This run uses the IHP SG13G2 PDK with a modified .lib file. The gates' delay, capacitance and power values were changed, so the results differ from those of the original IHP SG13G2. The other PDK files (.lef, .gds, wire RC) are unchanged.

$ cat config.mk
export PLATFORM = ihp-sg13g2
export DESIGN_NAME = fetch_unit
export DESIGN_NICKNAME = d
export VERILOG_FILES = /design/src/rtl/fetch_unit.sv
export SDC_FILE = /design/constraint.sdc
export NUM_CORES = 1
export LEC_CHECK = 0
export BUFFER_PORTS_ARGS = -buffer_cell sg13g2_buf_2
export CELL_PAD_IN_SITES_DETAIL_PLACEMENT = 1
export CELL_PAD_IN_SITES_GLOBAL_PLACEMENT = 2
export CORE_MARGIN = 22
export CORE_UTILIZATION = 40
export CTS_CLUSTER_SIZE = 6
export DETAILED_ROUTE_END_ITERATION = 8
export GPL_TIMING_DRIVEN = 0
export LIB_FILES = /design/modified/sg13g2_stdcell_typ_1p20V_25C.lib
export PLACE_DENSITY = 0.84
export SKIP_LAST_GASP = 1
export SLEW_MARGIN = 20
export SYNTH_ARGS = -nofsm -noshare
export SYNTH_HDL_FRONTEND = slang
export SYNTH_SLANG_ARGS = --single-unit
$ cat constraint.sdc
create_clock -name clk -period 3 [get_ports clk]
set_clock_uncertainty 0.15 [all_clocks]
set_input_delay 0.6 -clock clk [delete_from_list [all_inputs] [get_ports clk]]
set_output_delay 0.6 -clock clk [all_outputs]
set_load 0.01 [all_outputs]
$ cat src/rtl/fetch_unit.sv
// RV64I instruction-fetch stage: credit-limited IM requests, in-order responses, small
// instruction FIFO feeding decode. Define FETCH_PERF_CNT_EN to add performance counters.
module fetch_unit #(
  parameter logic [63:0] RESET_PC   = 64'h0,
  parameter int unsigned FIFO_DEPTH = 2,
  parameter logic [31:0] NOP_INST   = 32'h0000_0013
) (
  input  logic        clk,
  input  logic        rst,
  input  logic        i_stall,
  input  logic        i_redirect_valid,
  input  logic [63:0] i_redirect_pc,
  output logic        o_im_req_valid,
  input  logic        i_im_req_ready,
  output logic [63:0] o_im_req_addr,
  input  logic        i_im_rsp_valid,
  input  logic [31:0] i_im_rsp_data,
  output logic        o_d_valid,
  output logic [31:0] o_d_inst,
  output logic [63:0] o_d_pc
`ifdef FETCH_PERF_CNT_EN
  ,
  output logic [63:0] o_perf_fetched,
  output logic [63:0] o_perf_bubble,
  output logic [31:0] o_perf_dropped
`endif
);

  localparam int unsigned PW = (FIFO_DEPTH > 1) ? $clog2(FIFO_DEPTH) : 1;
  localparam int unsigned CW = $clog2(FIFO_DEPTH + 1);
  localparam logic [CW:0]   DEPTH_W = (CW + 1)'(FIFO_DEPTH);
  localparam logic [CW-1:0] ONE_C   = CW'(1);
  localparam logic [PW-1:0] ONE_P   = PW'(1);

  logic [63:0]   r_fetch_pc;
  logic [63:0]   r_rsp_pc;
  logic [63:0]   r_last_pc;
  logic [CW-1:0] r_outstanding;
  logic [CW-1:0] r_drop_cnt;
  logic [CW-1:0] r_count;
  logic [PW-1:0] r_wr_ptr;
  logic [PW-1:0] r_rd_ptr;
  logic [63:0]   r_fifo_pc   [FIFO_DEPTH];
  logic [31:0]   r_fifo_inst [FIFO_DEPTH];

  logic [CW:0]   w_credit_sum;
  logic          w_req_fire;
  logic          w_rsp_ok;
  logic          w_rsp_drop;
  logic          w_push;
  logic          w_pop;
  logic          w_d_valid;
  logic [63:0]   w_redirect_aligned;
  logic [CW-1:0] w_outstanding_d;
  logic [CW-1:0] w_drop_cnt_d;
  logic [CW-1:0] w_count_d;
  logic          w_unused_pc_lsb;

  assign w_redirect_aligned = {i_redirect_pc[63:2], 2'b00};
  assign w_unused_pc_lsb    = ^i_redirect_pc[1:0];

  // Requests in flight plus buffered entries never exceed the FIFO size.
  assign w_credit_sum   = {1'b0, r_outstanding} + {1'b0, r_count};
  assign o_im_req_valid = rst && (w_credit_sum < DEPTH_W) && !i_redirect_valid;
  assign o_im_req_addr  = r_fetch_pc;
  assign w_req_fire     = o_im_req_valid && i_im_req_ready;

  assign w_rsp_ok   = i_im_rsp_valid && (r_outstanding != '0);
  assign w_rsp_drop = w_rsp_ok && (i_redirect_valid || (r_drop_cnt != '0));
  assign w_push     = w_rsp_ok && !w_rsp_drop;

  assign w_d_valid = (r_count != '0);
  assign w_pop     = w_d_valid && !i_stall && !i_redirect_valid;

  assign o_d_valid = w_d_valid;
  assign o_d_inst  = w_d_valid ? r_fifo_inst[r_rd_ptr] : NOP_INST;
  assign o_d_pc    = w_d_valid ? r_fifo_pc[r_rd_ptr] : r_last_pc;

  always_comb begin
    w_outstanding_d = r_outstanding;
    if (w_req_fire) w_outstanding_d = w_outstanding_d + ONE_C;
    if (w_rsp_ok)   w_outstanding_d = w_outstanding_d - ONE_C;

    w_drop_cnt_d = r_drop_cnt;
    if (i_redirect_valid) begin
      // Every request still in flight after this cycle belongs to the old path.
      w_drop_cnt_d = w_rsp_ok ? (r_outstanding - ONE_C) : r_outstanding;
    end else if (w_rsp_drop) begin
      w_drop_cnt_d = r_drop_cnt - ONE_C;
    end

    w_count_d = r_count;
    if (i_redirect_valid) begin
      w_count_d = '0;
    end else begin
      unique case ({w_push, w_pop})
        2'b10:   w_count_d = r_count + ONE_C;
        2'b01:   w_count_d = r_count - ONE_C;
        default: w_count_d = r_count;
      endcase
    end
  end

  always_ff @(posedge clk or negedge rst) begin
    if (!rst) begin
      r_fetch_pc    <= RESET_PC;
      r_rsp_pc      <= RESET_PC;
      r_last_pc     <= 64'h0;
      r_outstanding <= '0;
      r_drop_cnt    <= '0;
      r_count       <= '0;
      r_wr_ptr      <= '0;
      r_rd_ptr      <= '0;
    end else begin
      r_outstanding <= w_outstanding_d;
      r_drop_cnt    <= w_drop_cnt_d;
      r_count       <= w_count_d;
      r_last_pc     <= o_d_pc;
      if (i_redirect_valid) begin
        r_fetch_pc <= w_redirect_aligned;
        // First surviving response is the first request issued at the target.
        r_rsp_pc   <= w_redirect_aligned;
        r_wr_ptr   <= '0;
        r_rd_ptr   <= '0;
      end else begin
        if (w_req_fire) r_fetch_pc <= r_fetch_pc + 64'd4;
        if (w_push) begin
          r_rsp_pc <= r_rsp_pc + 64'd4;
          r_wr_ptr <= r_wr_ptr + ONE_P;
        end
        if (w_pop) r_rd_ptr <= r_rd_ptr + ONE_P;
      end
    end
  end

  always_ff @(posedge clk) begin
    if (w_push) begin
      r_fifo_pc[r_wr_ptr]   <= r_rsp_pc;
      r_fifo_inst[r_wr_ptr] <= i_im_rsp_data;
    end
  end

`ifdef FETCH_PERF_CNT_EN
  logic [63:0] r_perf_fetched;
  logic [63:0] r_perf_bubble;
  logic [31:0] r_perf_dropped;

  always_ff @(posedge clk or negedge rst) begin
    if (!rst) begin
      r_perf_fetched <= 64'h0;
      r_perf_bubble  <= 64'h0;
      r_perf_dropped <= 32'h0;
    end else begin
      if (w_pop)      r_perf_fetched <= r_perf_fetched + 64'd1;
      if (!w_d_valid) r_perf_bubble  <= r_perf_bubble + 64'd1;
      if (w_rsp_drop) r_perf_dropped <= r_perf_dropped + 32'd1;
    end
  end

  assign o_perf_fetched = r_perf_fetched;
  assign o_perf_bubble  = r_perf_bubble;
  assign o_perf_dropped = r_perf_dropped;
`endif

  assert property (@(posedge clk) disable iff (!rst) i_im_rsp_valid |-> (r_outstanding != '0));

endmodule

$ cat ihp-sg13g2_excerpts/config.mk
# From ihp-sg13g2/config.mk (excerpt)
# A value set with ?= is a default, which the design's own settings replace.
export DONT_USE_CELLS += \
sg13g2_lgcp_1 \
sg13g2_sighold \
sg13g2_slgcp_1 \
sg13g2_dfrbp_2
export IO_PLACER_V ?= Metal2
export IO_PLACER_H ?= Metal3
export MIN_ROUTING_LAYER    ?= Metal2
export MAX_ROUTING_LAYER    ?= Metal5
$ cat ihp-sg13g2_excerpts/tech.lef
# From ihp-sg13g2/lef/sg13g2_tech.lef (excerpt)
LAYER Metal1
  TYPE ROUTING ;
  DIRECTION HORIZONTAL ;
  PITCH 0.42 ;
  WIDTH 0.16 ;
END Metal1
LAYER Metal2
  TYPE ROUTING ;
  DIRECTION VERTICAL ;
  PITCH 0.48 ;
  WIDTH 0.20 ;
END Metal2
LAYER Metal3
  TYPE ROUTING ;
  DIRECTION HORIZONTAL ;
  PITCH 0.42 ;
  WIDTH 0.20 ;
END Metal3
LAYER Metal4
  TYPE ROUTING ;
  DIRECTION VERTICAL ;
  PITCH 0.48 ;
  WIDTH 0.20 ;
END Metal4
LAYER Metal5
  TYPE ROUTING ;
  DIRECTION HORIZONTAL ;
  PITCH 0.42 ;
  WIDTH 0.20 ;
END Metal5
# From ihp-sg13g2/lef/sg13g2_stdcell.lef (excerpt)
SITE CoreSite
  CLASS CORE ;
  SIZE 0.48 BY 3.78 ;
END CoreSite
$ cat ihp-sg13g2_excerpts/setRC.tcl
# From ihp-sg13g2/setRC.tcl (excerpt)
# Resistance in kohm and capacitance in pF, per um of wire. Final timing uses extracted values instead.
set_layer_rc -layer Metal2 -resistance 2.53519E-03 -capacitance 1.69121E-04
set_layer_rc -layer Metal3 -resistance 1.54329E-03 -capacitance 1.82832E-04
set_layer_rc -layer Metal4 -resistance 6.31424E-04 -capacitance 1.66454E-04
set_layer_rc -layer Metal5 -resistance 6.84051E-04 -capacitance 8.57431E-05
set_wire_rc -signal -resistance 2.07259E-03 -capacitance 1.73072E-04
set_wire_rc -clock -resistance 2.48603E-03 -capacitance 1.44812E-04
$ cat ihp-sg13g2_excerpts/modified/cells.lib
/* Modified .lib (not the original IHP SG13G2 values) */
/* An excerpt, not the whole library; the values are the modified ones that the flow read. Cells:
   for some kinds of gate, the type with the most instances after synthesis of the first run. It
   also covers part of the worst setup path after synthesis of the first run. Delay tables are given
   for some arcs of that path, cut to the rows and columns near its slews and loads. Where several
   tables fit an arc's edges, the slowest sets its delay; tables that set no delay on this path are
   left out. The other tables are samples, cut to their first index points. Other cells, attributes
   and tables are omitted. */
/* /design/modified/sg13g2_stdcell_typ_1p20V_25C.lib (modified) */
library (sg13g2_stdcell_typ_1p20V_25C) {
  delay_model : table_lookup;
  capacitive_load_unit (1,pf);
  leakage_power_unit : "1pW";
  time_unit : "1ns";
  voltage_unit : "1V";
  nom_voltage : 1.2;
  power_lut_template (POWER_7x7ds1) {
    variable_1 : input_transition_time;
    variable_2 : total_output_net_capacitance;
  }
  lu_table_template (TIMING_DELAY_7x7ds1) {
    variable_1 : input_net_transition;
    variable_2 : total_output_net_capacitance;
  }
  power_lut_template (passive_POWER_7x1ds1) {
    variable_1 : input_transition_time;
  }
  cell (sg13g2_a21oi_1) {
    area : 9.072;
    cell_leakage_power : 103.029;
    pin (Y) {
      direction : "output";
      function : "!((A1*A2)+B1)";
      timing () {
        related_pin : "A1";
        timing_sense : negative_unate;
        timing_type : combinational;
        cell_rise (TIMING_DELAY_7x7ds1) {
          index_1 ("0.0186, 0.0966, 0.174");
          index_2 ("0.001, 0.0234");
          values ( \
            "0.0516012, 0.196573", \
            "0.0799126, 0.232278", \
            "0.0954103, 0.262297" \
          );
        }
      }
    }
    pin (A1) {
      direction : "input";
      capacitance : 0.00256183;
    }
    pin (A2) {
      direction : "input";
      capacitance : 0.00259207;
    }
    pin (B1) {
      direction : "input";
      capacitance : 0.00244655;
    }
  }
  cell (sg13g2_and2_1) {
    area : 9.072;
    cell_leakage_power : 100.455;
    pin (X) {
      direction : "output";
      function : "(A*B)";
      timing () {
        related_pin : "A";
        timing_sense : positive_unate;
        timing_type : combinational;
        cell_rise (TIMING_DELAY_7x7ds1) {
          index_1 ("0.0186, 0.0966, 0.174");
          index_2 ("0.001, 0.0234, 0.039");
          values ( \
            "0.0669605, 0.136433, 0.180573", \
            "0.0994721, 0.169927, 0.213991", \
            "0.120807, 0.192097, 0.236388" \
          );
        }
      }
    }
    pin (A) {
      direction : "input";
      capacitance : 0.00284767;
    }
    pin (B) {
      direction : "input";
      capacitance : 0.00284045;
    }
  }
  cell (sg13g2_buf_1) {
    area : 7.2576;
    cell_leakage_power : 95.9758;
    pin (X) {
      direction : "output";
      function : "A";
    }
    pin (A) {
      direction : "input";
      capacitance : 0.00221812;
    }
  }
  cell (sg13g2_buf_2) {
    area : 9.072;
    pin (X) {
      direction : "output";
      function : "A";
      timing () {
        related_pin : "A";
        timing_sense : positive_unate;
        timing_type : combinational;
        cell_fall (TIMING_DELAY_7x7ds1) {
          index_1 ("0.0186, 0.0966, 0.174");
          index_2 ("0.001, 0.0468");
          values ( \
            "0.0897401, 0.180175", \
            "0.143073, 0.235419", \
            "0.178138, 0.273283" \
          );
        }
      }
    }
    pin (A) {
      direction : "input";
      capacitance : 0.00256687;
    }
  }
  cell (sg13g2_dfrbpq_1) {
    area : 48.9888;
    cell_leakage_power : 362.466;
    pin (Q) {
      direction : "output";
      function : "IQ";
      timing () {
        related_pin : "CLK";
        timing_sense : non_unate;
        timing_type : rising_edge;
        cell_rise (TIMING_DELAY_7x7ds1) {
          index_1 ("0.0186, 0.0966");
          index_2 ("0.001, 0.0234");
          values ( \
            "0.189138, 0.268083", \
            "0.234598, 0.314239" \
          );
        }
      }
    }
    pin (CLK) {
      direction : "input";
      capacitance : 0.00351749;
      internal_power () {
        rise_power (passive_POWER_7x1ds1) {
          index_1 ("0.0186, 0.0966");
          values ( \
            "0.0112677, 0.0108737" \
          );
        }
      }
    }
    pin (D) {
      direction : "input";
      capacitance : 0.00180292;
    }
    pin (RESET_B) {
      direction : "input";
      capacitance : 0.00646006;
    }
    ff (IQ,IQN) {
      clear : "RESET_B'";
      clocked_on : "CLK";
      next_state : "D";
    }
  }
  cell (sg13g2_inv_1) {
    area : 5.4432;
    cell_leakage_power : 42.2121;
    pin (Y) {
      direction : "output";
      function : "!(A)";
      timing () {
        related_pin : "A";
        timing_sense : negative_unate;
        timing_type : combinational;
        cell_rise (TIMING_DELAY_7x7ds1) {
          index_1 ("0.0186, 0.0966, 0.174");
          index_2 ("0.001, 0.0234");
          values ( \
            "0.0226212, 0.0933866", \
            "0.0438167, 0.140117", \
            "0.0544052, 0.177133" \
          );
        }
      }
    }
    pin (A) {
      direction : "input";
      capacitance : 0.0026954;
    }
  }
  cell (sg13g2_mux2_1) {
    area : 18.144;
    cell_leakage_power : 347.338;
    pin (X) {
      direction : "output";
      function : "(!S*A0)+(S*A1)";
      timing () {
        related_pin : "A0";
        timing_sense : positive_unate;
        timing_type : combinational;
        cell_rise (TIMING_DELAY_7x7ds1) {
          index_1 ("0.0186, 0.0966, 0.174");
          index_2 ("0.001, 0.0234");
          values ( \
            "0.0676534, 0.128128", \
            "0.0980647, 0.158824", \
            "0.118759, 0.180283" \
          );
        }
      }
      internal_power () {
        related_pin : "S";
        rise_power (POWER_7x7ds1) {
          index_1 ("0.0186, 0.0966, 0.174");
          index_2 ("0.001, 0.0234, 0.039");
          values ( \
            "0.00753372, 0.00784962, 0.00787244", \
            "0.00745791, 0.00775779, 0.00780626", \
            "0.00743201, 0.00767313, 0.00772425" \
          );
        }
      }
    }
    pin (A0) {
      direction : "input";
      capacitance : 0.00314202;
    }
    pin (A1) {
      direction : "input";
      capacitance : 0.00325961;
    }
    pin (S) {
      direction : "input";
      capacitance : 0.00570685;
    }
  }
  cell (sg13g2_nand2_1) {
    area : 7.2576;
    cell_leakage_power : 61.7467;
    pin (Y) {
      direction : "output";
      function : "!(A*B)";
      internal_power () {
        related_pin : "B";
        rise_power (POWER_7x7ds1) {
          index_1 ("0.0186, 0.0966");
          index_2 ("0.001, 0.0234");
          values ( \
            "0.00163043, 0.00175375", \
            "0.00150292, 0.00163996" \
          );
        }
      }
    }
    pin (A) {
      direction : "input";
      capacitance : 0.00279935;
    }
    pin (B) {
      direction : "input";
      capacitance : 0.00288878;
    }
  }
  cell (sg13g2_nand4_1) {
    area : 10.8864;
    pin (Y) {
      direction : "output";
      function : "!(A*B*C*D)";
      timing () {
        related_pin : "D";
        timing_sense : negative_unate;
        timing_type : combinational;
        cell_fall (TIMING_DELAY_7x7ds1) {
          index_1 ("0.0966, 0.174, 0.3294");
          index_2 ("0.001, 0.0234");
          values ( \
            "0.162103, 0.432078", \
            "0.188485, 0.46702", \
            "0.22721, 0.527482" \
          );
        }
      }
    }
    pin (A) {
      direction : "input";
      capacitance : 0.0027849;
    }
    pin (B) {
      direction : "input";
      capacitance : 0.00292003;
    }
    pin (C) {
      direction : "input";
      capacitance : 0.0029382;
    }
    pin (D) {
      direction : "input";
      capacitance : 0.00290936;
    }
  }
  cell (sg13g2_nor2b_1) {
    area : 9.072;
    cell_leakage_power : 181.059;
    pin (Y) {
      direction : "output";
      function : "!(A+!B_N)";
    }
    pin (A) {
      direction : "input";
      capacitance : 0.00289425;
    }
    pin (B_N) {
      direction : "input";
      capacitance : 0.00224327;
    }
  }
  cell (sg13g2_nor4_2) {
    area : 21.7728;
    pin (Y) {
      direction : "output";
      function : "!(A+B+C+D)";
      timing () {
        related_pin : "B";
        timing_sense : negative_unate;
        timing_type : combinational;
        cell_rise (TIMING_DELAY_7x7ds1) {
          index_1 ("0.0186, 0.0966");
          index_2 ("0.001, 0.0468");
          values ( \
            "0.127682, 0.457451", \
            "0.158126, 0.48949" \
          );
        }
      }
    }
    pin (A) {
      direction : "input";
      capacitance : 0.00570129;
    }
    pin (B) {
      direction : "input";
      capacitance : 0.00565999;
    }
    pin (C) {
      direction : "input";
      capacitance : 0.00561534;
    }
    pin (D) {
      direction : "input";
      capacitance : 0.00547863;
    }
  }
  cell (sg13g2_o21ai_1) {
    area : 9.072;
    cell_leakage_power : 107.644;
    pin (Y) {
      direction : "output";
      function : "!((A1+A2)*B1)";
      timing () {
        related_pin : "A2";
        timing_sense : negative_unate;
        timing_type : combinational;
        cell_rise (TIMING_DELAY_7x7ds1) {
          index_1 ("0.0966, 0.174");
          index_2 ("0.001, 0.0234, 0.039");
          values ( \
            "0.123056, 0.352789, 0.503602", \
            "0.151959, 0.401513, 0.55294" \
          );
        }
      }
    }
    pin (A1) {
      direction : "input";
      capacitance : 0.00360756;
    }
    pin (A2) {
      direction : "input";
      capacitance : 0.00357444;
    }
    pin (B1) {
      direction : "input";
      capacitance : 0.0034343;
    }
  }
  cell (sg13g2_or2_1) {
    area : 9.072;
    cell_leakage_power : 117.193;
    pin (X) {
      direction : "output";
      function : "(A+B)";
    }
    pin (A) {
      direction : "input";
      capacitance : 0.00229594;
    }
    pin (B) {
      direction : "input";
      capacitance : 0.00213632;
    }
  }
  cell (sg13g2_or3_1) {
    area : 12.7008;
    pin (X) {
      direction : "output";
      function : "(A+B+C)";
      timing () {
        related_pin : "C";
        timing_sense : positive_unate;
        timing_type : combinational;
        cell_fall (TIMING_DELAY_7x7ds1) {
          index_1 ("0.0186, 0.0966");
          index_2 ("0.001, 0.0234");
          values ( \
            "0.148685, 0.247315", \
            "0.186523, 0.286012" \
          );
        }
      }
    }
    pin (A) {
      direction : "input";
      capacitance : 0.00241263;
    }
    pin (B) {
      direction : "input";
      capacitance : 0.0023507;
    }
    pin (C) {
      direction : "input";
      capacitance : 0.00223486;
    }
  }
  cell (sg13g2_tiehi) {
    area : 7.2576;
    cell_leakage_power : 72.5826;
    pin (L_HI) {
      direction : "output";
      function : "1";
    }
  }
  cell (sg13g2_xnor2_1) {
    area : 14.5152;
    cell_leakage_power : 204.505;
    pin (Y) {
      direction : "output";
      function : "!(A^B)";
    }
    pin (A) {
      direction : "input";
      capacitance : 0.00500339;
    }
    pin (B) {
      direction : "input";
      capacitance : 0.0045286;
    }
  }
  cell (sg13g2_xor2_1) {
    area : 14.5152;
    pin (X) {
      direction : "output";
      function : "(A^B)";
      timing () {
        related_pin : "B";
        timing_sense : positive_unate;
        timing_type : combinational;
        when : "!A";
        cell_fall (TIMING_DELAY_7x7ds1) {
          index_1 ("0.0966, 0.174, 0.3294");
          index_2 ("0.001, 0.0234");
          values ( \
            "0.174998, 0.272273", \
            "0.208155, 0.307878", \
            "0.255165, 0.359755" \
          );
        }
      }
    }
    pin (A) {
      direction : "input";
      capacitance : 0.00511329;
    }
    pin (B) {
      direction : "input";
      capacitance : 0.00457069;
    }
  }
}
(results with the modified .lib)
The excerpt's cells in the synthesized netlist of the first run
Cells by type
  dfrbpq_1: count 384, area 18811.7 um^2
  nand2_1: count 224, area 1625.7 um^2
  mux2_1: count 204, area 3701.4 um^2
  o21ai_1: count 160, area 1451.5 um^2
  buf_1: count 129, area 936.2 um^2
  a21oi_1: count 109, area 988.8 um^2
  nor2b_1: count 78, area 707.6 um^2
  buf_2: count 63, area 571.5 um^2
  nand4_1: count 49, area 533.4 um^2
  xnor2_1: count 40, area 580.6 um^2
  inv_1: count 36, area 196.0 um^2
  xor2_1: count 24, area 348.4 um^2
  nor4_2: count 19, area 413.7 um^2
  and2_1: count 15, area 136.1 um^2
  or2_1: count 5, area 45.4 um^2
  or3_1: count 3, area 38.1 um^2
  tiehi: count 1, area 7.3 um^2
  types not in the excerpt (20): count 333, area 3762.5 um^2
  total: count 1876, area 34855.8 um^2

Cell delays on the worst setup path before layout of the first run
Ideal clock, no wire load.
Launch
  kind: input port to flip-flop
  input arrival: 0.6000 ns
Arc by arc
  buf_2: pins A -> X, transitions rise -> rise, input slew 0.0000 ns, load 0.0163 pF, cell delay 0.1035 ns, arrival at the output 0.7035 ns
  o21ai_1: pins B1 -> Y, transitions rise -> fall, input slew 0.0647 ns, load 0.0035 pF, cell delay 0.0763 ns, arrival at the output 0.7798 ns
  buf_4: pins A -> X, transitions fall -> fall, input slew 0.0629 ns, load 0.0219 pF, cell delay 0.1445 ns, arrival at the output 0.9244 ns
  or3_1: pins C -> X, transitions fall -> fall, input slew 0.0484 ns, load 0.0025 pF, cell delay 0.1699 ns, arrival at the output 1.0942 ns
  buf_2: pins A -> X, transitions fall -> fall, input slew 0.0439 ns, load 0.0252 pF, cell delay 0.1551 ns, arrival at the output 1.2493 ns
  nor4_2: pins B -> Y, transitions fall -> rise, input slew 0.0753 ns, load 0.0159 pF, cell delay 0.2572 ns, arrival at the output 1.5065 ns
  nand4_1: pins D -> Y, transitions rise -> fall, input slew 0.2340 ns, load 0.0045 pF, cell delay 0.2483 ns, arrival at the output 1.7547 ns
  xor2_1: pins B -> X, transitions fall -> fall, input slew 0.1490 ns, load 0.0034 pF, cell delay 0.2079 ns, arrival at the output 1.9627 ns
  o21ai_1: pins A2 -> Y, transitions fall -> rise, input slew 0.0990 ns, load 0.0018 pF, cell delay 0.1321 ns, arrival at the output 2.0948 ns
At the end point
  arrival time: 2.0948 ns
  required time: 2.6793 ns
  slack: 0.5846 ns

(results with the modified .lib)
==> results of run 1 <==
==> final cells by class <==
type                       instances  area [um2]  share of cell area
inverter                          36         196             0.00443
buffer                           225        2460              0.0555
sequential                       384       18800               0.425
timing repair buffer             419        4150              0.0937
clock buffer                      81        3670              0.0830
multi-input combinational       1225       13600               0.307
tie                              190        1380              0.0312
==> synth_stat cells, types with 24 or more instances <==
library cell and instances:
inv_1 36, a21oi_1 109, nand2_1 224, mux2_1 204
buf_2 63, nand2b_1 69, dfrbpq_1 384, nand4_1 49
xnor2_1 40, o21ai_1 160, buf_1 129, nor2b_1 78
xor2_1 24, nor2_1 39, nor3_1 29, nand3_1 56
==> worst paths after layout <==
kind	from	endpoint
worst max-delay path	i_redirect_valid	o_im_req_addr[26]$_DFFE_PN0P_
worst min-delay path	r_last_pc[0]$_DFF_PN0_	r_last_pc[0]$_DFF_PN0_
worst max register to register	r_rd_ptr$_DFFE_PN0P_	r_last_pc[33]$_DFF_PN0_
worst min register to register	r_last_pc[0]$_DFF_PN0_	r_last_pc[0]$_DFF_PN0_
max in group asynchronous	rst	r_last_pc[19]$_DFF_PN0_
min in group asynchronous	rst	r_last_pc[6]$_DFF_PN0_
==> cells in the final DEF (no fill, tap or decap), types with 40 or more instances in the layout <==
cell type	n
a21oi_1	109
nand3_1	56
mux2_1	204
xnor2_1	40
buf_8	58
dfrbpq_1	381
o21ai_1	160
buf_1	200
tiehi	188
nor2b_1	77
nand2b_1	68
buf_16	84
nand4_1	49
nand2_1	223
buf_2	351
==> critical path, cell delays in order <==
cell,delay [ps]
buf_2,180
buf_2,310
buf_1,330
buf_1,540
buf_1,340
buf_1,470
a22oi_1,190
o21ai_1,110
==> registers in the layout (all words and copies together), names as in the netlist <==
| signal | cells |
|---|---|
| r_wr_ptr | 1 |
| r_fifo_inst | 64 |
| r_count | 2 |
| o_im_req_addr | 62 |
| r_drop_cnt | 2 |
| r_rsp_pc | 62 |
| r_outstanding | 2 |
| r_rd_ptr | 1 |
| r_fifo_pc | 124 |
| r_last_pc | 64 |
==> cells by family (layout without fill, tap and decap cells) <==
group | after synthesis | in the layout
DFF | 384 | 384
buffers and inverters | 265 | 761
xor gates and xnor gates | 64 | 64
AOI/OAI and AO/OA | 304 | 304
and+or+nand+nor | 653 | 653
muxes | 204 | 204
other | 2 | 190
==> what timing repair did <==
item | 4_1_cts | 5_1_grt
gates resized for setup | 149 | 35
pin swaps | 16 | 12
setup buffers | 26 | 9
setup endpoints to repair | 309 | 252
==> through the flow <==
stage                     total power (W)  utilization  instances  instance area (um2)
final                              0.0194        0.516       2560                44300
after global routing               0.0200        0.516       2560                44300
after CTS                          0.0194        0.513       2552                44000
after detailed placement           0.0125        0.460       2449                39500
after global placement             0.0124        0.449       2320                38500
after floorplan                    0.0112            -       2064                36200
==> metal layers <==
metal   global-route usage  vias to the layer above  share of wire  routed length, um
Metal1                   -                     7874              -                  -
Metal2               0.252                     7573           0.51              48400
Metal3               0.176                      292           0.47              44200
Metal4             0.00216                        0          0.025               2360
Metal5                   0                        -              0                  0
==> report_power, final <==
part / total (W) / switching (W) / internal [W]
sequential: 0.00968 / 0.000481 / 0.00920
clock: 0.00672 / 0.00191 / 0.00481
combinational: 0.00295 / 0.00149 / 0.00146
==> impl_metrics.env, run 1 <==
export IMPL_hold_viol_final=0
export IMPL_clock_path_buffers=3
export IMPL_worst_slew_pin_slew_ps=525
export IMPL_tns_ps=0
export IMPL_critPathKind="in -> reg"
export IMPL_grt_pass1_wl_um=138000
export IMPL_holdWs_ps=174
export IMPL_rows=77
export IMPL_syn_area_um2=34900
export IMPL_ios=264
export IMPL_ys_seq_area_frac=0.540
export IMPL_die_h_um=339
export IMPL_synth_compound_area_frac=0.0823
export IMPL_rsz0062_at_grt="true"
export IMPL_dr_pass1_iters=5
export IMPL_grt_use_total=0.106
export IMPL_relSlewSlack=0.791
export IMPL_via_count=15739
export IMPL_cts_root_buf="buf_16"
export IMPL_synthSimpleGateAreaFrac=0.174
export IMPL_avgSynthCellArea_um2=18.6
export IMPL_clkTransAtPathRegs_ps=40
export IMPL_post_place_ws_ps=-3280
export IMPL_globalplace_congestion=0.566
export IMPL_avgRoutedWirePerCell_um=37.1
export IMPL_fmaxAchievable_mhz=344
export IMPL_hp_class="reg -> reg"
export IMPL_htreeDepth=4
export IMPL_holdPathStages=1
export IMPL_holdBufCountCts=0
export IMPL_fin_crit_ps=2910
export IMPL_grt_pass1_vias=17003
export IMPL_synth_top_cell_area_share=0.540
export IMPL_syn2layout_area_growth_pct=27.0
export IMPL_die_area_um2=115000
export IMPL_critPathRequiredTime_ps=3170
export IMPL_finalMaxSlewViolations=0
export IMPL_p_per_area_nw_per_um2=437
export IMPL_drt_iter0_drc=738
export IMPL_synth_area_leaders="dfrbpq_1 54%, mux2_1 11%, nand2_1 4.7%"
export IMPL_synth_mux_area_frac=0.106
export IMPL_drive_above_1_share=0.222
export IMPL_violations="max-fanout violations"
export IMPL_start_kind="primary input"
export IMPL_gr_total_overflow=0
export IMPL_cp_end_kind="register"
export IMPL_crit_fanout=8
export IMPL_yosysWarningCount=1
export IMPL_antenna_cells=0
export IMPL_min_period_over_period=0.969
export IMPL_clk_latency_ps=500
export IMPL_ys_seq_elements=384
export IMPL_taps=0
export IMPL_outcome="complete, but fails checks"
export IMPL_ir_worst_vdd_v=0.00489
export IMPL_synth_comb_area_leader="simple AND/OR/NAND/NOR gates"
export IMPL_synth_distinct_cells=37
export IMPL_cp_data_arrival_time_ps=3080
export IMPL_r2r_slack_ps=170
export IMPL_portBuffers=256
export IMPL_drv_cap=0
export IMPL_final_net_count=2664
export IMPL_dpl_hpwl_um=74500
export IMPL_synth_top_area_cell="dfrbpq_1"
export IMPL_rr_worst_depth=19
export IMPL_routed_wl_um=95000
export IMPL_fillers=5508
export IMPL_drv_fanout=1
export IMPL_core_area_um2=85800
export IMPL_grt_max_degree=17
export IMPL_synth_cells=1876
export IMPL_cts_tree="built"
export IMPL_clock_sinks=384
export IMPL_antenna_found_initial=0
export IMPL_numCtsBuffers=81
export IMPL_setup_ws_ps=94.3
export IMPL_start_util=0.406
export IMPL_setup_viol=0
export IMPL_drc=0
export IMPL_synth_flop_cell="dfrbpq_1"
export IMPL_p_leak_nw=3140
export IMPL_via_per_inst=6.15
export IMPL_synth_xor_area_frac=0.0267
export IMPL_fp_dieW_um=339
export IMPL_drtAntennaViolNets=0
Power figures use the tool's default switching activity.
==> inputs of run 2 (changes only) <==
--- a/config.mk
+++ b/config.mk
@@ -5,11 +5,13 @@
 export SDC_FILE = /design/constraint.sdc
 export NUM_CORES = 1
 export LEC_CHECK = 0
+export ABC_AREA = 1
 export BUFFER_PORTS_ARGS = -buffer_cell sg13g2_buf_2
 export CELL_PAD_IN_SITES_DETAIL_PLACEMENT = 1
 export CELL_PAD_IN_SITES_GLOBAL_PLACEMENT = 2
 export CORE_MARGIN = 22
-export CORE_UTILIZATION = 40
+export CORE_UTILIZATION = 38
+export CTS_BUF_LIST = sg13g2_buf_8
 export CTS_CLUSTER_SIZE = 6
 export DETAILED_ROUTE_END_ITERATION = 8
 export GPL_TIMING_DRIVEN = 0
(results with the modified .lib)
==> impl_metrics.env, run 2 <==
export IMPL_synthTopCellsByCount="391 x a21oi_1, 384 x dfrbpq_1, 378 x inv_1"
export IMPL_top_regs="r_fifo_pc x124, r_fifo_inst x64, r_last_pc x64"
export IMPL_avgRoutedWirePerCell_um=34.6
export IMPL_outcome="complete, but fails checks"
export IMPL_portBuffers=258
export IMPL_synth_distinct_cells=36
export IMPL_p_per_area_nw_per_um2=446
export IMPL_die_h_um=347
export IMPL_critPathRequiredTime_ps=3280
export IMPL_routed_wl_um=109000
export IMPL_final_net_count=3256
export IMPL_start_util=0.386
export IMPL_via_count=18821
export IMPL_syn2layout_area_growth_pct=28.5
export IMPL_synth_top_area_cell="dfrbpq_1"
export IMPL_post_place_ws_ps=-2470
export IMPL_hold_end="r_fifo_inst[0][23]$_DFFE_PP_"
export IMPL_fp_dieW_um=347
export IMPL_min_period_over_period=1.38
export IMPL_rr_worst_depth=25
export IMPL_cp_end_kind="register"
export IMPL_via_per_inst=5.97
export IMPL_drc=0
export IMPL_crit_fanout=3
export IMPL_timing_rr_start="r_rsp_pc[3]$_DFFE_PN0P_"
export IMPL_worst_slew_pin_slew_ps=662
export IMPL_rsz0062_at_grt="true"
export IMPL_setup_ws_ps=-1140
export IMPL_taps=0
export IMPL_mostFrequentLayoutCells="375 x dfrbpq_1, 369 x a21oi_1, 361 x inv_1, 329 x nor2_1, 327 x buf_1"
export IMPL_holdBufCountCts=0
export IMPL_cts_tree="built"
export IMPL_drv_fanout=1
export IMPL_clk_latency_ps=590
export IMPL_synth_cells=2306
export IMPL_violations="max-fanout violations, negative setup slack"
export IMPL_antenna_cells=0
export IMPL_top_register="r_fifo_pc"
export IMPL_drtAntennaViolNets=0
export IMPL_grt_use_total=0.118
export IMPL_drive_above_1_share=0.217
export IMPL_fmaxAchievable_mhz=242
export IMPL_instances_no_fill=3155
export IMPL_p_leak_nw=3270
export IMPL_dr_pass1_iters=4
export IMPL_area_sequential_um2=18800
export IMPL_dpl_hpwl_um=83800
export IMPL_ys_seq_elements=384
export IMPL_ys_seq_area_frac=0.539
export IMPL_numCtsBuffers=81
export IMPL_ir_worst_vdd_v=0.0139
export IMPL_syn_area_um2=34900
export IMPL_ios=264
export IMPL_grt_max_degree=17
export IMPL_yosysWarningCount=1
export IMPL_setup_viol=82
export IMPL_avgSynthCellArea_um2=15.1
export IMPL_multiInputGateArea_um2=13100
export IMPL_grt_pass1_wl_um=161000
export IMPL_tns_ps=-59920
export IMPL_clock_path_buffers=3
export IMPL_largest_reg_flops=124
export IMPL_critPathKind="reg -> reg"
export IMPL_drt_iter0_drc=1032
export IMPL_cts_root_buf="buf_8"
export IMPL_yosysMostFrequentCell="a21oi_1"
export IMPL_synth_top_cell_area_share=0.539
export IMPL_rows=79
export IMPL_htreeDepth=4
export IMPL_fin_crit_ps=4140
export IMPL_relSlewSlack=0.736
export IMPL_grt_pass1_vias=20382
export IMPL_synth_area_leaders="dfrbpq_1 54%, a21oi_1 10%, nor2_1 7.4%"
export IMPL_fillers=6361
export IMPL_die_area_um2=120000
export IMPL_r2r_end="r_rsp_pc[45]$_DFFE_PN0P_"
export IMPL_final_common_cell="dfrbpq_1"
export IMPL_clkTransAtPathRegs_ps=50
export IMPL_r2r_slack_ps=-1140
export IMPL_antenna_found_initial=1
export IMPL_synth_flop_cell="dfrbpq_1"
export IMPL_finalMaxSlewViolations=0
export IMPL_core_area_um2=90400
export IMPL_holdPathStages=3
export IMPL_hold_viol_final=0
export IMPL_globalplace_congestion=0.559
export IMPL_hp_start="i_im_rsp_data[23]"
export IMPL_hp_class="in -> reg"
export IMPL_drv_cap=0
export IMPL_clock_sinks=384
export IMPL_gr_total_overflow=0
export IMPL_start_kind="register"
export IMPL_place_inst=2908
export IMPL_cp_data_arrival_time_ps=4420
## run 2: changes by cell type after synthesis, moves of 21 or more
cell / delta
a22oi_1: +75
a21oi_1: +282
inv_1: +342
nand2b_1: -65
mux2_1: -204
a221oi_1: +73
nor3_1: +49
xor2_1: -21
o21ai_1: -145
nor2_1: +317
nand4_1: -45
nor2b_1: -65
buf_2: -58
nand2_1: -51
## run 2: layout make-up
cell class,instances,share of cell area
plain buffers,161,0.0369
clock buffers,81,0.0426
clock inverters,3,0.000364
inverters,385,0.0481
multi-input cells,1368,0.292
flip-flops and latches,384,0.420
tie cells,190,0.0308
repair buffers,583,0.129
## run 2: cell families (layout without fill, tap and decap cells)
group | after synthesis | after routing | share of synthesized area
AND/OR/NAND/NOR | 757 | 757 | 0.178
XOR/XNOR | 27 | 27 | 0.0112
flip-flops | 384 | 384 | 0.539
AO/OA/AOI/OAI | 584 | 584 | 0.170
other | 2 | 190 | 0.000416
buffers and inverters | 552 | 1213 | 0.102
## run 2: repair_timing
action,CTS,global route
setup buffers,260,79
setup endpoints to repair,403,332
pin swaps,89,117
endpoints found under the hold margin,0,0
gates resized for setup,179,215
## run 2: power breakdown
group / switching [W] / internal, W
Sequential: 0.000601 / 0.00959
Combinational: 0.00325 / 0.00248
Clock: 0.00162 / 0.00244
## run 2: worst max-delay path, cell delays in order (launching register included)
cell and delay, ps:
dfrbpq_2 240, nand2_2 100, nor4_2 240, nand3_1 230
buf_4 200, nor4_2 150, buf_1 180, buf_2 160
nand3_1 150, buf_1 180, nor2_2 100, nand2_2 120
nor3_2 170, buf_2 200, nand2_2 110, nor2_2 130
nand2_2 120, nor2b_2 130, nand2_2 130, nor4_2 150
nand3_1 180, nor3_2 180, nor2_2 80, nor3_2 90
a221oi_1 70, inv_1 60
## run 2: how the worst max path moves through the flow
stage	endpoint	slack (ps)	start
final	r_rsp_pc[45]$_DFFE_PN0P_	-1140	r_rsp_pc[3]$_DFFE_PN0P_
after global routing	r_rsp_pc[45]$_DFFE_PN0P_	-1340	r_rsp_pc[3]$_DFFE_PN0P_
after CTS	o_im_req_addr[62]$_DFFE_PN0P_	-1120	o_im_req_addr[2]$_DFFE_PN0P_
after detailed placement	o_im_req_addr[41]$_DFFE_PN0P_	-2470	rst
after global placement	o_im_req_addr[41]$_DFFE_PN0P_	-4520	rst
after floorplan	o_im_req_addr[51]$_DFFE_PN0P_	-770	o_im_req_addr[2]$_DFFE_PN0P_
## run 2: metrics by stage
stage / hold slack (ps) / power (W) / area [um2] / utilization
final: 109 / 0.0200 / 44800 / 0.496
after global placement: 178 / 0.0148 / 38800 / 0.429
after global routing: 17.9 / 0.0210 / 44800 / 0.496
after detailed placement: 182 / 0.0152 / 39900 / 0.441
after floorplan: 189 / 0.0125 / 36400 / -
after CTS: 40.2 / 0.0195 / 44000 / 0.487
## run 2: metal layers
| layer | up-vias | part of all wire | track usage | wire length [um] |
|---|---|---|---|---|
| Metal5 | - | 0.000037 | 0 | 4 |
| Metal4 | 6 | 0.048 | 0.0127 | 5200 |
| Metal3 | 446 | 0.46 | 0.194 | 50100 |
| Metal2 | 8981 | 0.49 | 0.274 | 53900 |
| Metal1 | 9388 | - | - | - |
==> inputs of run 3 (changes only) <==
--- a/config.mk
+++ b/config.mk
@@ -5,18 +5,17 @@
 export SDC_FILE = /design/constraint.sdc
 export NUM_CORES = 1
 export LEC_CHECK = 0
-export ABC_AREA = 1
 export BUFFER_PORTS_ARGS = -buffer_cell sg13g2_buf_2
 export CELL_PAD_IN_SITES_DETAIL_PLACEMENT = 1
 export CELL_PAD_IN_SITES_GLOBAL_PLACEMENT = 2
 export CORE_MARGIN = 22
-export CORE_UTILIZATION = 38
+export CORE_UTILIZATION = 41
 export CTS_BUF_LIST = sg13g2_buf_8
 export CTS_CLUSTER_SIZE = 6
 export DETAILED_ROUTE_END_ITERATION = 8
-export GPL_TIMING_DRIVEN = 0
+export HOLD_SLACK_MARGIN = 0.05
 export LIB_FILES = /design/modified/sg13g2_stdcell_typ_1p20V_25C.lib
-export PLACE_DENSITY = 0.84
+export PLACE_DENSITY = 0.86
 export SKIP_LAST_GASP = 1
 export SLEW_MARGIN = 20
 export SYNTH_ARGS = -nofsm -noshare
(results with the modified .lib)
==> impl_metrics.env, run 3 (same netlist as run 1, synthesis figures left out) <==
export IMPL_grt_pass1_wl_um=117000
export IMPL_rows=76
export IMPL_p_per_area_nw_per_um2=403
export IMPL_clock_sinks=384
export IMPL_top_regs="r_fifo_pc x124, r_fifo_inst x64, r_last_pc x64"
export IMPL_min_period_over_period=0.941
export IMPL_routed_wl_um=78500
export IMPL_rsz0062_at_grt="true"
export IMPL_die_h_um=336
export IMPL_r2r_end="o_im_req_addr[49]$_DFFE_PN0P_"
export IMPL_crit_fanout=8
export IMPL_finalMaxSlewViolations=0
export IMPL_clock_path_buffers=3
export IMPL_hold_viol_final=0
export IMPL_via_count=14365
export IMPL_hp_start="i_im_rsp_data[2]"
export IMPL_drt_iter0_drc=591
export IMPL_top_register="r_fifo_pc"
export IMPL_hold_end="r_fifo_inst[0][2]$_DFFE_PP_"
export IMPL_relSlewSlack=0.751
export IMPL_die_area_um2=113000
export IMPL_grt_use_total=0.0896
export IMPL_taps=0
export IMPL_wl_metal3_um=37600
export IMPL_grt_max_degree=17
export IMPL_portBuffers=259
export IMPL_r2r_slack_ps=280
export IMPL_via_per_inst=6.00
export IMPL_outcome="complete, but fails checks"
export IMPL_cts_tree="built"
export IMPL_final_net_count=2497
export IMPL_largest_reg_flops=124
export IMPL_ir_worst_vdd_v=0.00488
export IMPL_avgRoutedWirePerCell_um=32.8
export IMPL_drtAntennaViolNets=0
export IMPL_timing_rr_start="o_im_req_addr[20]$_DFFE_PN0P_"
export IMPL_mostFrequentLayoutCells="382 x dfrbpq_1, 304 x buf_2, 224 x nand2_1, 204 x mux2_1, 188 x tiehi"
export IMPL_globalplace_congestion=0.560
export IMPL_htreeDepth=4
export IMPL_wl_metal4_um=1250
export IMPL_critPathRequiredTime_ps=2250
export IMPL_setup_viol=0
export IMPL_fin_crit_ps=2820
export IMPL_clk_latency_ps=550
export IMPL_antenna_found_initial=0
export IMPL_final_common_cell="dfrbpq_1"
export IMPL_drv_cap=0
export IMPL_syn2layout_area_growth_pct=15.3
export IMPL_core_area_um2=83700
export IMPL_fmaxAchievable_mhz=354
export IMPL_area_sequential_um2=18800
export IMPL_multiInputGateArea_um2=13600
export IMPL_utilization=0.480
export IMPL_fillers=5490
export IMPL_drv_fanout=1
export IMPL_numCtsBuffers=81
export IMPL_critPathKind="reg -> out"
export IMPL_start_util=0.416
export IMPL_ios=264
export IMPL_post_place_ws_ps=135
export IMPL_setup_ws_ps=176
export IMPL_holdPathStages=2
export IMPL_drive_above_1_share=0.187
export IMPL_antenna_cells=0
export IMPL_wl_metal2_um=39600
export IMPL_dpl_hpwl_um=63100
export IMPL_cp_end_kind="output port"
export IMPL_hp_class="in -> reg"
export IMPL_cp_data_arrival_time_ps=2070
export IMPL_cts_root_buf="buf_8"
export IMPL_fp_dieW_um=336
export IMPL_rr_worst_depth=6
export IMPL_violations="max-fanout violations"
export IMPL_start_kind="register"
export IMPL_worst_slew_pin_slew_ps=625
export IMPL_grt_pass1_vias=15652
export IMPL_dr_pass1_iters=5
export IMPL_fin_total_pwr_w=0.0162
export IMPL_clkTransAtPathRegs_ps=50
export IMPL_drc=0
export IMPL_p_leak_nw=3240
export IMPL_gr_total_overflow=0
run 3: per-stage QoR:
stage	setup TNS, ps	cell area (um2)	hold WS [ps]	std cells
final	0	40200	134	2393
after global routing	-479	40200	51.6	2393
after CTS	0	40000	73.9	2389
after detailed placement	0	38100	167	2308
after global placement	0	38100	158	2308
after floorplan	0	36200	175	2064
run 3: how the worst max path moves through the flow:
stage               cells past startpoint                startpoint                  endpoint
floorplan                               9            i_im_rsp_valid  r_rsp_pc[16]$_DFFE_PN0P_
global placement                        7            i_im_rsp_valid  r_rsp_pc[46]$_DFFE_PN0P_
detailed placement                      8  r_rsp_pc[26]$_DFFE_PN0P_  r_rsp_pc[61]$_DFFE_PN0P_
CTS                                     8    r_count[0]$_DFFE_PN0P_                 o_d_pc[3]
global route                            7      r_rd_ptr$_DFFE_PN0P_              o_d_inst[26]
finish                                  7      r_rd_ptr$_DFFE_PN0P_              o_d_inst[26]
run 3: metal layers:
layer | track usage | vias to the layer above | part of all wire
Metal5 | 0 | - | 0
Metal4 | 0.000757 | 0 | 0.016
Metal3 | 0.154 | 173 | 0.48
Metal2 | 0.209 | 6674 | 0.50
Metal1 | - | 7518 | -
run 3: worst max-delay path, cell delays in order, from the launching register on:
cell	delay, ps
dfrbpq_1	270
buf_8	170
buf_2	200
buf_1	260
buf_2	250
nand2_1	130
a21oi_1	100
buf_2	160
run 3: cell type report:
type	instances	area share
tie	190	0.0343
sequential	384	0.468
inverter	36	0.00487
multi-input combinational	1225	0.338
timing repair buffer	477	0.108
clock buffer	81	0.0475
run 3: report_power, final:
group	internal [W]	total (W)	switching, W
clock	0.00243	0.00397	0.00153
sequential	0.00918	0.00976	0.000575
combinational	0.00122	0.00248	0.00126
run 3: timing repair:
action                                  CTS  global route
hold endpoints to repair                  0             2
hold buffers                              0             2
gates resized for setup                   9            35
endpoints found under the setup margin   21            90
cloned                                    0             0
setup buffers                             0             2
pin swaps                                 0             1
